`src/rtl/id_ex_stage.sv`:
```
// ID/EX pipeline register for the 16-bit, 16-register core, with load-use and
// branch-operand interlock, multicycle-EX hold and a saturating bubble counter.
module id_ex_stage #(
    parameter int DATA_W = 16,
    parameter int REG_W  = 4
) (
    input  logic              clk,
    input  logic              reset_n,
    input  logic              id_valid,
    input  logic [REG_W-1:0]  id_op1,
    input  logic [REG_W-1:0]  id_op2,
    input  logic              id_uses_op2,
    input  logic [DATA_W-1:0] id_rd1,
    input  logic [DATA_W-1:0] id_rd2,
    input  logic [DATA_W-1:0] id_imm,
    input  logic [1:0]        id_regwrite,
    input  logic              id_memread,
    input  logic              id_memwrite,
    input  logic [3:0]        id_alu_ctrl,
    input  logic              id_branch,
    input  logic              ex_busy,
    input  logic              flush,
    output logic              ex_valid,
    output logic [REG_W-1:0]  ex_op1,
    output logic [REG_W-1:0]  ex_op2,
    output logic [DATA_W-1:0] ex_rd1,
    output logic [DATA_W-1:0] ex_rd2,
    output logic [DATA_W-1:0] ex_imm,
    output logic [1:0]        ex_regwrite,
    output logic              ex_muxc,
    output logic              ex_memwrite,
    output logic [3:0]        ex_alu_ctrl,
    output logic              id_hold,
    output logic [15:0]       stall_count
);

    typedef enum logic [0:0] {
        RUN  = 1'b0,
        BUB2 = 1'b1
    } state_t;

    state_t              r_state;
    state_t              w_state_nxt;
    logic                r_valid;
    logic [REG_W-1:0]    r_op1;
    logic [REG_W-1:0]    r_op2;
    logic [DATA_W-1:0]   r_rd1;
    logic [DATA_W-1:0]   r_rd2;
    logic [DATA_W-1:0]   r_imm;
    logic [1:0]          r_regwrite;
    logic                r_muxc;
    logic                r_memwrite;
    logic [3:0]          r_alu_ctrl;
    logic [15:0]         r_stall_count;

    logic                w_hit_op1;
    logic                w_hit_op2;
    logic                w_load_haz;
    logic                w_br_haz;
    logic                w_bubble;
    logic                w_capture;
    logic                w_hold;
    logic                w_stall_inc;
    logic [1:0]          w_rw_cap;

    // A mul/div (regwrite 11) also writes R0, so R0 readers see a hit too.
    function automatic logic dest_hit(input logic             valid,
                                      input logic [1:0]       rw,
                                      input logic [REG_W-1:0] dst,
                                      input logic [REG_W-1:0] r);
        logic wr_op1;
        logic wr_r0;
        wr_op1   = (rw == 2'b01) || (rw == 2'b11);
        wr_r0    = (rw == 2'b11) && (r == {REG_W{1'b0}});
        dest_hit = valid && ((wr_op1 && (dst == r)) || wr_r0);
    endfunction

    assign w_hit_op1  = dest_hit(r_valid, r_regwrite, r_op1, id_op1);
    assign w_hit_op2  = dest_hit(r_valid, r_regwrite, r_op1, id_op2);
    assign w_load_haz = r_muxc && id_valid && (w_hit_op1 || (id_uses_op2 && w_hit_op2));
    assign w_br_haz   = id_valid && id_branch && w_hit_op1 && !r_muxc;
    assign w_rw_cap   = (id_valid && (id_regwrite != 2'b10)) ? id_regwrite : 2'b00;

    // Interlock decision: flush, then EX hold, then bubble, else capture.
    always_comb begin
        w_bubble    = 1'b0;
        w_capture   = 1'b0;
        w_hold      = 1'b0;
        w_stall_inc = 1'b0;
        w_state_nxt = r_state;
        if (flush) begin
            w_bubble    = 1'b1;
            w_state_nxt = RUN;
        end else if (ex_busy) begin
            w_hold = 1'b1;
        end else if ((r_state == BUB2) || w_load_haz || w_br_haz) begin
            w_bubble    = 1'b1;
            w_hold      = 1'b1;
            w_stall_inc = 1'b1;
            case (r_state)
                RUN:     w_state_nxt = (w_load_haz && id_branch) ? BUB2 : RUN;
                BUB2:    w_state_nxt = RUN;
                default: w_state_nxt = RUN;
            endcase
        end else begin
            w_capture = 1'b1;
        end
    end

    assign id_hold = reset_n & w_hold;

    // Interlock state register.
    always_ff @(posedge clk or negedge reset_n) begin
        if (!reset_n) begin
            r_state <= RUN;
        end else begin
            r_state <= w_state_nxt;
        end
    end

    // ID/EX payload register: bubble, capture or hold.
    always_ff @(posedge clk or negedge reset_n) begin
        if (!reset_n) begin
            r_valid    <= 1'b0;
            r_op1      <= {REG_W{1'b0}};
            r_op2      <= {REG_W{1'b0}};
            r_rd1      <= {DATA_W{1'b0}};
            r_rd2      <= {DATA_W{1'b0}};
            r_imm      <= {DATA_W{1'b0}};
            r_regwrite <= 2'b00;
            r_muxc     <= 1'b0;
            r_memwrite <= 1'b0;
            r_alu_ctrl <= 4'h0;
        end else if (w_bubble) begin
            r_valid    <= 1'b0;
            r_op1      <= {REG_W{1'b0}};
            r_op2      <= {REG_W{1'b0}};
            r_rd1      <= {DATA_W{1'b0}};
            r_rd2      <= {DATA_W{1'b0}};
            r_imm      <= {DATA_W{1'b0}};
            r_regwrite <= 2'b00;
            r_muxc     <= 1'b0;
            r_memwrite <= 1'b0;
            r_alu_ctrl <= 4'h0;
        end else if (w_capture) begin
            r_valid    <= id_valid;
            r_op1      <= id_op1;
            r_op2      <= id_op2;
            r_rd1      <= id_rd1;
            r_rd2      <= id_rd2;
            r_imm      <= id_imm;
            r_regwrite <= w_rw_cap;
            r_muxc     <= id_valid & id_memread;
            r_memwrite <= id_valid & id_memwrite;
            r_alu_ctrl <= id_alu_ctrl;
        end else begin
            r_valid    <= r_valid;
            r_op1      <= r_op1;
            r_op2      <= r_op2;
            r_rd1      <= r_rd1;
            r_rd2      <= r_rd2;
            r_imm      <= r_imm;
            r_regwrite <= r_regwrite;
            r_muxc     <= r_muxc;
            r_memwrite <= r_memwrite;
            r_alu_ctrl <= r_alu_ctrl;
        end
    end

    // Saturating bubble counter.
    always_ff @(posedge clk or negedge reset_n) begin
        if (!reset_n) begin
            r_stall_count <= 16'h0000;
        end else if (w_stall_inc && (r_stall_count != 16'hFFFF)) begin
            r_stall_count <= r_stall_count + 16'h0001;
        end else begin
            r_stall_count <= r_stall_count;
        end
    end

    assign ex_valid    = r_valid;
    assign ex_op1      = r_op1;
    assign ex_op2      = r_op2;
    assign ex_rd1      = r_rd1;
    assign ex_rd2      = r_rd2;
    assign ex_imm      = r_imm;
    assign ex_regwrite = r_regwrite;
    assign ex_muxc     = r_muxc;
    assign ex_memwrite = r_memwrite;
    assign ex_alu_ctrl = r_alu_ctrl;
    assign stall_count = r_stall_count;

endmodule

```
`config.mk`:
```
export PLATFORM = asap7
export DESIGN_NAME = id_ex_stage
export DESIGN_NICKNAME = d
export VERILOG_FILES = /design/src/rtl/id_ex_stage.sv
export SDC_FILE = /design/constraint.sdc
export NUM_CORES = 1
export LEC_CHECK = 0
export ABC_AREA = 1
export BUFFER_PORTS_ARGS = -buffer_cell BUFx3_ASAP7_75t_R
export CORE_UTILIZATION = 45
export CORNER = WC
export CTS_CLUSTER_SIZE = 24
export DETAILED_ROUTE_END_ITERATION = 8
export PLACE_DENSITY = 0.71
export SKIP_LAST_GASP = 1
export SLEW_MARGIN = 10
export SYNTH_ARGS = -nofsm -noshare
export SYNTH_HDL_FRONTEND = slang
export SYNTH_SLANG_ARGS = --single-unit
```
`constraint.sdc`:
```
# times in ps, capacitances in fF
create_clock -name clk -period 455 [get_ports clk]
set_input_delay 91 -clock clk [delete_from_list [all_inputs] [get_ports clk]]
set_output_delay 91 -clock clk [all_outputs]
set_load 10 [all_outputs]
```
==> summary.md, run 1 <==
| Metric | Value |
|---|---|
| Status | complete, but fails checks |
| Failing checks | setup timing |
| Hpwl dp | 1180 microns |
| Die X-Extent | 14.5 microns |
| Root buffer cell | BUFx4 |
| H-tree depth | 3 |
| Vias | 5181 |
| Setup ws final | -131 ps |
| Hold Worst Slack | 21.7 ps |
| Leakage | 1120 nW |
| Clock Latency Late Sink | 94 ps |
| Mean Syn Cell Area | 0.149 sq um |
| Sequential-to-total area share from yosys stat | 44.4% |
| Sequential cell area | 31.1 sq um |
| CP Cell Sequence | XOR2x2 -> NAND3x1 -> OAI21x1 -> NAND2x1 -> OAI21x1 -> OR3x1 -> AND3x4 -> BUFx12f |
| Most frequent cells in the layout | 156 x BUFx3, 86 x INVx1, 82 x DFFASRHQNx1, 82 x TIEHIx1, 77 x NAND2x1 |
| Tmin final | 586 ps |
| Post-route ant nets | 0 |
| CTS tree | built |
| Post-synthesis register bit count | 82 |
| Worst slew pin tran | 241 ps |
| I/O pin count | 153 |
| RSZ-0062 raised after global routing | yes |
| Class of the worst hold path | in2reg |
| Drt pass-1 iters | 2 |
| DP Cell Count | 816 |
| Period utilisation layout | 129% |
| Total Routed Length | 1590 microns |
| Num CTS Buffers | 9 |
| Core Box Area | 151 sq um |
| Max Cap Viol | 0 |
| Worst vdd ir | 0.00177 V |
| Xor/xnor share of the synthesized area | 5.29% |
| Number of remaining DRC errors | 0 |
| DR vias/cell | 6.10 |
| Share of cells above drive strength 1 | 38.6% |
| Post-synthesis simple-gate area fraction | 23.0% |
| Crit-path max FO | 3 |
| Final count of hold timing violations | 0 |
| First-pass GRT wire length | 2480 microns |
| Pin count of the biggest net entering global routing | 52 |
| Worst flop-to-flop path startpoint | ex_op1[3]$_DFFE_PN0P_ |
| Crit start category | flop |
| Die H | 14.5 microns |
| Area Growth Syn to Fin | 39.1% |
| Final non-filler cell total | 849 |
| Slowest cell on crit path | DFFASRHQNx1 |
| Max Freq | 1710 MHz |
| # hold bufs at CTS | 0 |
| Largest family of logic cells by synthesized area | simple AND/OR/NAND/NOR gates |
| IO Port Bufs | 152 |
| Place WS | -43.8 ps |
| Grt ovf | 0 |
| Warnings from Yosys | 1 |
| WL per Instance | 1.87 microns |
| Row Count | 45 |
| Worst EP required | 364 ps |
| Final net count | 825 |
| Area share of the largest cell type after synthesis | 44.4% |
| Maximum clock path buffer count | 2 |
| Register-to-register setup slack | -60 ps |
| Synth Instances | 469 |
| Endpoints failing setup | 83 |
| Pwr Total | 0.000337 W |
| Global router's overall resource usage | 9.18% |
| Fillcell total | 802 |
| Clock Skew | 6.37 ps |
| Top cells by area, synth | DFFASRHQNx1 44%, OAI22x1 12%, NAND2x1 9.9% |
| Mapped Area | 70.0 sq um |
| Compound-gate portion of the synthesized area | 17.8% |
| Post-synthesis cell type count | 30 |
| CP Data Arrival Time | 495 ps |
| Die area | 209 sq um |
| Final-report max-slew violation count | 0 |
| Min-delay src | id_imm[0] |
| Leading cell type in the layout, fill and taps excluded | BUFx3 |
| Initial DRC count | 114 |
| Multi-input logic area | 33.1 sq um |
| Kind of critical path | reg2out |
| Slew HR | 24.7% |
| Crit path largest cell delay | 117 ps |
| Clock slew at reported path FFs | 40 ps |
| Gpl congestion | 0.559 |
| Crit path top cell by count | OAI21x1 |
| Effective utilization at floorplan | 46.4% |
| Diode count | 0 |
| Largest area contributor in the netlist | DFFASRHQNx1 |
| Crit path launch | ex_op1[3]$_DFFE_PN0P_ |
| CP endpoint kind | output pin |
| Adder-Cell Fraction of Synth Area | 0% |
| PwrDens | 3460 nW/um^2 |
| Total clock sinks | 82 |
| Number of global-route vias before repair | 5078 |
| Final TNS setup | -3822 ps |
-- sequential cells by signal, indices dropped and copies added, names as in the netlist --
name and count:
ex_regwrite 2, stall_count 16, ex_imm 16, ex_muxc 1, ex_alu_ctrl 4, ex_rd2 16, ex_rd1 16, ex_op2 4
ex_valid 1, ex_op1 4, ex_memwrite 1, r_state 1
-- power breakdown --
part           internal [W]  total [W]  switching, W
clock             0.0000388  0.0000998     0.0000609
sequential         0.000118   0.000124    0.00000589
combinational     0.0000406   0.000113     0.0000716
total              0.000197   0.000337      0.000138
-- layer usage --
| metal | share of wire [%] | routed length (microns) | up-vias | GRT usage [%] |
|---|---|---|---|---|
| M2 | 37 | 591 | 2806 | 20.6 |
| M6 | 0 | 0 | 0 | 0 |
| M1 | - | - | 1959 | - |
| M5 | 5.4 | 85 | 0 | 3.97 |
| M3 | 47 | 740 | 328 | 17.5 |
| M7 | 0 | 0 | - | 0 |
| M4 | 11 | 167 | 88 | 3.19 |
-- cell families (layout without fill, tap and decap cells) --
logic type	Yosys count	after routing
AOI/OAI and AO/OA	92	92
xor gates and xnor gates	23	23
buffers and inverters	121	330
DFF	82	82
other	1	82
and+or+nand+nor	150	150
-- cell usage after synthesis --
master	count
INVx1	90
BUFx2	16
NOR2x2	1
NAND2x1	79
NOR3x1	2
INVx6	1
INVx2	4
AND2x2	2
NOR3x2	1
AND3x1	4
NAND3x2	1
BUFx4f	6
XNOR2x1	1
NAND3x1	20
XNOR2x2	4
NAND2x2	14
DFFASRHQNx1	82
AOI21x1	9
AOI22x1	1
BUFx3	2
AO21x1	1
NOR2x1	21
OAI22x1	60
OR3x1	1
AND4x1	3
BUFx6f	2
OAI21x1	21
OR4x1	1
XOR2x2	18
TIEHIx1	1
-- final cells by class --
| type | count | area share [%] |
|---|---|---|
| clock inverters | 6 | 0.509 |
| repair buffers | 219 | 21.6 |
| multi-input cells | 265 | 34.0 |
| tie cells | 82 | 3.68 |
| inverters | 95 | 4.55 |
| flip-flops and latches | 82 | 31.9 |
| well taps | 90 | 2.69 |
| clock buffers | 10 | 1.12 |
-- what timing repair did --
action	in CTS	in global routing
cloned	1	5
resized for setup	17	21
setup buffers	6	7
pin swaps	14	12
endpoints found under the setup margin	82	83
-- final timing paths --
kind	to	cells after the start
setup / recovery	id_hold	8
hold / removal	ex_imm[0]$_DFFE_PN0P_	3
setup reg to reg	ex_imm[1]$_DFFE_PN0P_	11
hold reg to reg	ex_rd2[5]$_DFFE_PN0P_	1
max in group asynchronous	ex_imm[2]$_DFFE_PN0P_	2
min in group asynchronous	ex_op1[0]$_DFFE_PN0P_	2
-- worst max-delay path: cells and delay by family, from the launching register on --
| family | cells | cell delay [ps] |
|---|---|---|
| DFF | 1 | 117 |
| and+or+nand+nor | 4 | 156 |
| AOI/OAI and AO/OA | 2 | 43 |
| xor gates and xnor gates | 1 | 53 |
| buffers and inverters | 1 | 30 |
-- stage by stage --
stage               utilization (%)  area [sq um]
floorplan                         -          73.8
global placement               60.9          91.9
detailed placement             60.9          91.9
CTS                            63.2          95.4
global route                   64.5          97.4
finish                         64.5          97.4
Power figures use the tool's default switching activity.
==> run 2, diff against run 1 <==
- ABC_AREA: 1 -> 0
- BUFFER_PORTS_ARGS: -buffer_cell BUFx3_ASAP7_75t_R -> unset
- CORE_UTILIZATION: 45 -> 57
- DONT_BUFFER_PORTS: unset -> 1
- PLACE_DENSITY: 0.71 -> 0.75
==> run 2 against run 1 <==
Effect of this change: the run still ends with setup timing unresolved; non-clock buffer count down 94; sequential power about the same; clock skew up 3.5 ps; sequential cell count unchanged; critical path depth down 1; design area down 26%; critical path type unchanged.
==> summary.md, run 2 <==
| Metric | Value |
|---|---|
| Status | complete, but fails checks |
| Failing checks | setup timing |
| Place WS | -65.1 ps |
| Total clock sinks | 82 |
| P_sw | 0.000114 W |
| Kind of critical path | reg2out |
| Number of remaining DRC errors | 0 |
| Effective utilization at floorplan | 59.1% |
| Gpl congestion | 0.583 |
| RSZ-0062 raised after global routing | yes |
| Final net count | 610 |
| Hold Worst Slack | 16.9 ps |
| CTS tree | built |
| Largest area contributor in the netlist | DFFASRHQNx1 |
| First-pass GRT wire length | 2090 microns |
| CP Data Arrival Time | 531 ps |
| Critical R2R Capture | ex_imm[12]$_DFFE_PN0P_ |
| Leakage | 723 nW |
| Tmin final | 622 ps |
| Class of the worst hold path | in2reg |
| Flop pwr share | 41.9% |
| Num CTS Buffers | 9 |
| DR vias/cell | 7.04 |
| Grt ovf | 0 |
| Die area | 152 sq um |
| Crit-path max FO | 3 |
| WL per Instance | 2.18 microns |
| Final-report max-slew violation count | 0 |
| Cell Int Power | 0.000184 W |
| Fillcell total | 502 |
| PwrDens | 4130 nW/um^2 |
| Min-delay src | id_rd1[13] |
| IO Port Bufs | 0 |
| Worst vdd ir | 0.00165 V |
| Setup ws final | -167 ps |
| Sequential-to-total area share from yosys stat | 51.3% |
| Combinational Power Share | 26.4% |
| Post-route ant nets | 0 |
| Final Cell Area | 72.4 sq um |
| Row Count | 37 |
| Top cells by area, synth | DFFASRHQNx1 51%, AO32x1 13%, INVx1 6.1% |
| Crit start category | flop |
| Pwr Total | 0.000299 W |
| Clock Latency Late Sink | 98 ps |
| Post-synthesis register bit count | 82 |
| Mapped Area | 60.6 sq um |
| Die H | 12.3 microns |
| Final TNS setup | -7478 ps |
| Worst flop-to-flop path startpoint | ex_op1[2]$_DFFE_PN0P_ |
| Core Box Area | 102 sq um |
| Maximum clock path buffer count | 2 |
| I/O pin count | 153 |
| Post-synthesis async set-or-reset flop share | 100% |
| Post-synthesis cell type count | 30 |
| Total Routed Length | 1350 microns |
| Cell with the most instances after synthesis | INVx1 |
| Hold path depth | 2 |
| Mean Syn Cell Area | 0.148 sq um |
| Pin count of the biggest net entering global routing | 83 |
| Clk pwr share | 31.7% |
| Area share of the largest cell type after synthesis | 51.3% |
| CP endpoint kind | output pin |
| Global router's overall resource usage | 10.9% |
| WHS Endpoint | ex_rd1[13]$_DFFE_PN0P_ |
| Hpwl dp | 857 microns |
| Endpoints failing setup | 83 |
| Share of cells above drive strength 1 | 32.6% |
| Post-DP Area | 61.1 sq um |
| Register-to-register setup slack | -111 ps |
| Area Growth Syn to Fin | 19.4% |
| H-tree depth | 3 |
| Clock Skew | 9.85 ps |
| Drt pass-1 iters | 4 |
| Max Cap Viol | 0 |
| Slew HR | 36.8% |
| Leading cell type in the layout, fill and taps excluded | BUFx2 |
| Root buffer cell | BUFx2 |
| Max Freq | 1610 MHz |
| Ys flop type | DFFASRHQNx1 |
| Worst EP required | 364 ps |
| Diode count | 0 |
| Sw Ratio | 38.1% |
| Clock slew at reported path FFs | 59 ps |
| Initial DRC count | 141 |
| Most frequent cells in the layout | 110 x BUFx2, 84 x INVx1, 82 x DFFASRHQNx1, 82 x TIEHIx1, 65 x AO32x1 |
| Vias | 4344 |
| R2R cell count | 11 |
| Synth Instances | 409 |
| Final count of hold timing violations | 0 |
| Worst slew pin tran | 202 ps |
| Die X-Extent | 12.3 microns |
| Warnings from Yosys | 1 |
| Synth top cells by count | 84 x INVx1, 82 x DFFASRHQNx1, 65 x AO32x1 |
| Period utilisation layout | 137% |
| Number of global-route vias before repair | 4057 |
## run 2: cell types whose count changed after synthesis, moves of 9 or more
cell | before | now
AO32x1 | 0 | 65
XOR2x2 | 18 | 0
OR3x1 | 1 | 10
NAND2x1 | 79 | 5
BUFx3 | 2 | 41
NAND3x1 | 20 | 0
OAI21x1 | 21 | 2
NOR2x1 | 21 | 5
BUFx2 | 16 | 41
OAI22x1 | 60 | 0
XNOR2x2 | 4 | 19
AO21x1 | 1 | 11
NAND2x2 | 14 | 0
## run 2: critical path: stages (launching register included)
cell and delay [ps]:
DFFASRHQNx1 108, XNOR2x2 62, OR5x2 88, OR2x2 43
AO22x2 43, AND2x4 31, AOI21x1 20, BUFx6f 38
## run 2: routing by layer
metal	part of all wire (%)	wire (microns)	GRT usage (%)
M2	28	378	21.3
M3	49	657	22.0
M4	15	204	4.87
M5	7.7	104	5.77
M6	0	0	0
M7	0	0	0
## run 2: worst max path at each step
stage / endpoint / slack (ps) / startpoint / depth (start not counted)
after floorplan: id_hold / -107 / ex_op1[1]$_DFFE_PN0P_ / 7
after global placement: id_hold / -62 / ex_op1[1]$_DFFE_PN0P_ / 7
after detailed placement: id_hold / -65 / ex_op1[1]$_DFFE_PN0P_ / 7
after CTS: id_hold / -174 / ex_op1[1]$_DFFE_PN0P_ / 7
after global routing: id_hold / -189 / ex_op1[2]$_DFFE_PN0P_ / 7
final: id_hold / -167 / ex_op1[2]$_DFFE_PN0P_ / 7
## run 2: layout make-up
class                           instances  area [sq um]  share of cell area (%)
Clock inverter                          1        0.0729                   0.101
Tie cell                               82          3.59                    4.96
Timing Repair Buffer                  125          12.4                    17.1
Inverter                               85          3.73                    5.16
Tap cell                               74          2.16                    2.98
Sequential cell                        82          31.1                    43.0
Multi-Input combinational cell        154          17.9                    24.7
Clock buffer                           14          1.46                    2.01
## run 2: cells by family (layout without fill, tap and decap cells)
| logic type | count (synthesis) | count (layout) | share of synthesized area [%] |
|---|---|---|---|
| xor gates and xnor gates | 20 | 20 | 5.32 |
| and+or+nand+nor | 45 | 45 | 7.10 |
| DFF | 82 | 82 | 51.3 |
| buffers and inverters | 172 | 225 | 19.2 |
| other | 1 | 82 | 0.0722 |
| AOI/OAI and AO/OA | 89 | 89 | 17.0 |
## run 2: repair_timing
item	4_1_cts	5_1_grt
gates cloned	8	0
pin swaps	11	13
hold buffers	66	4
hold endpoints to repair	148	5
setup buffers	10	7
setup endpoints to repair	83	83
## run 2: power by group through the flow
stage	Sequential [W]	Clock, W	Combinational [W]
6_report	0.000125	0.0000946	0.0000787
4_1_cts	0.000125	0.0000956	0.0000772
3_3_place_gp	0.000129	0	0.0000656
2_1_floorplan	0.000129	0	0.0000703
3_5_place_dp	0.000129	0	0.0000661
5_1_grt	0.000126	0.000102	0.0000813
## run 2: stage by stage
stage	util (%)	std cells
final	70.6	617
after global routing	70.6	617
after CTS	69.9	610
after detailed placement	59.6	511
after global placement	59.6	511
after floorplan	-	490
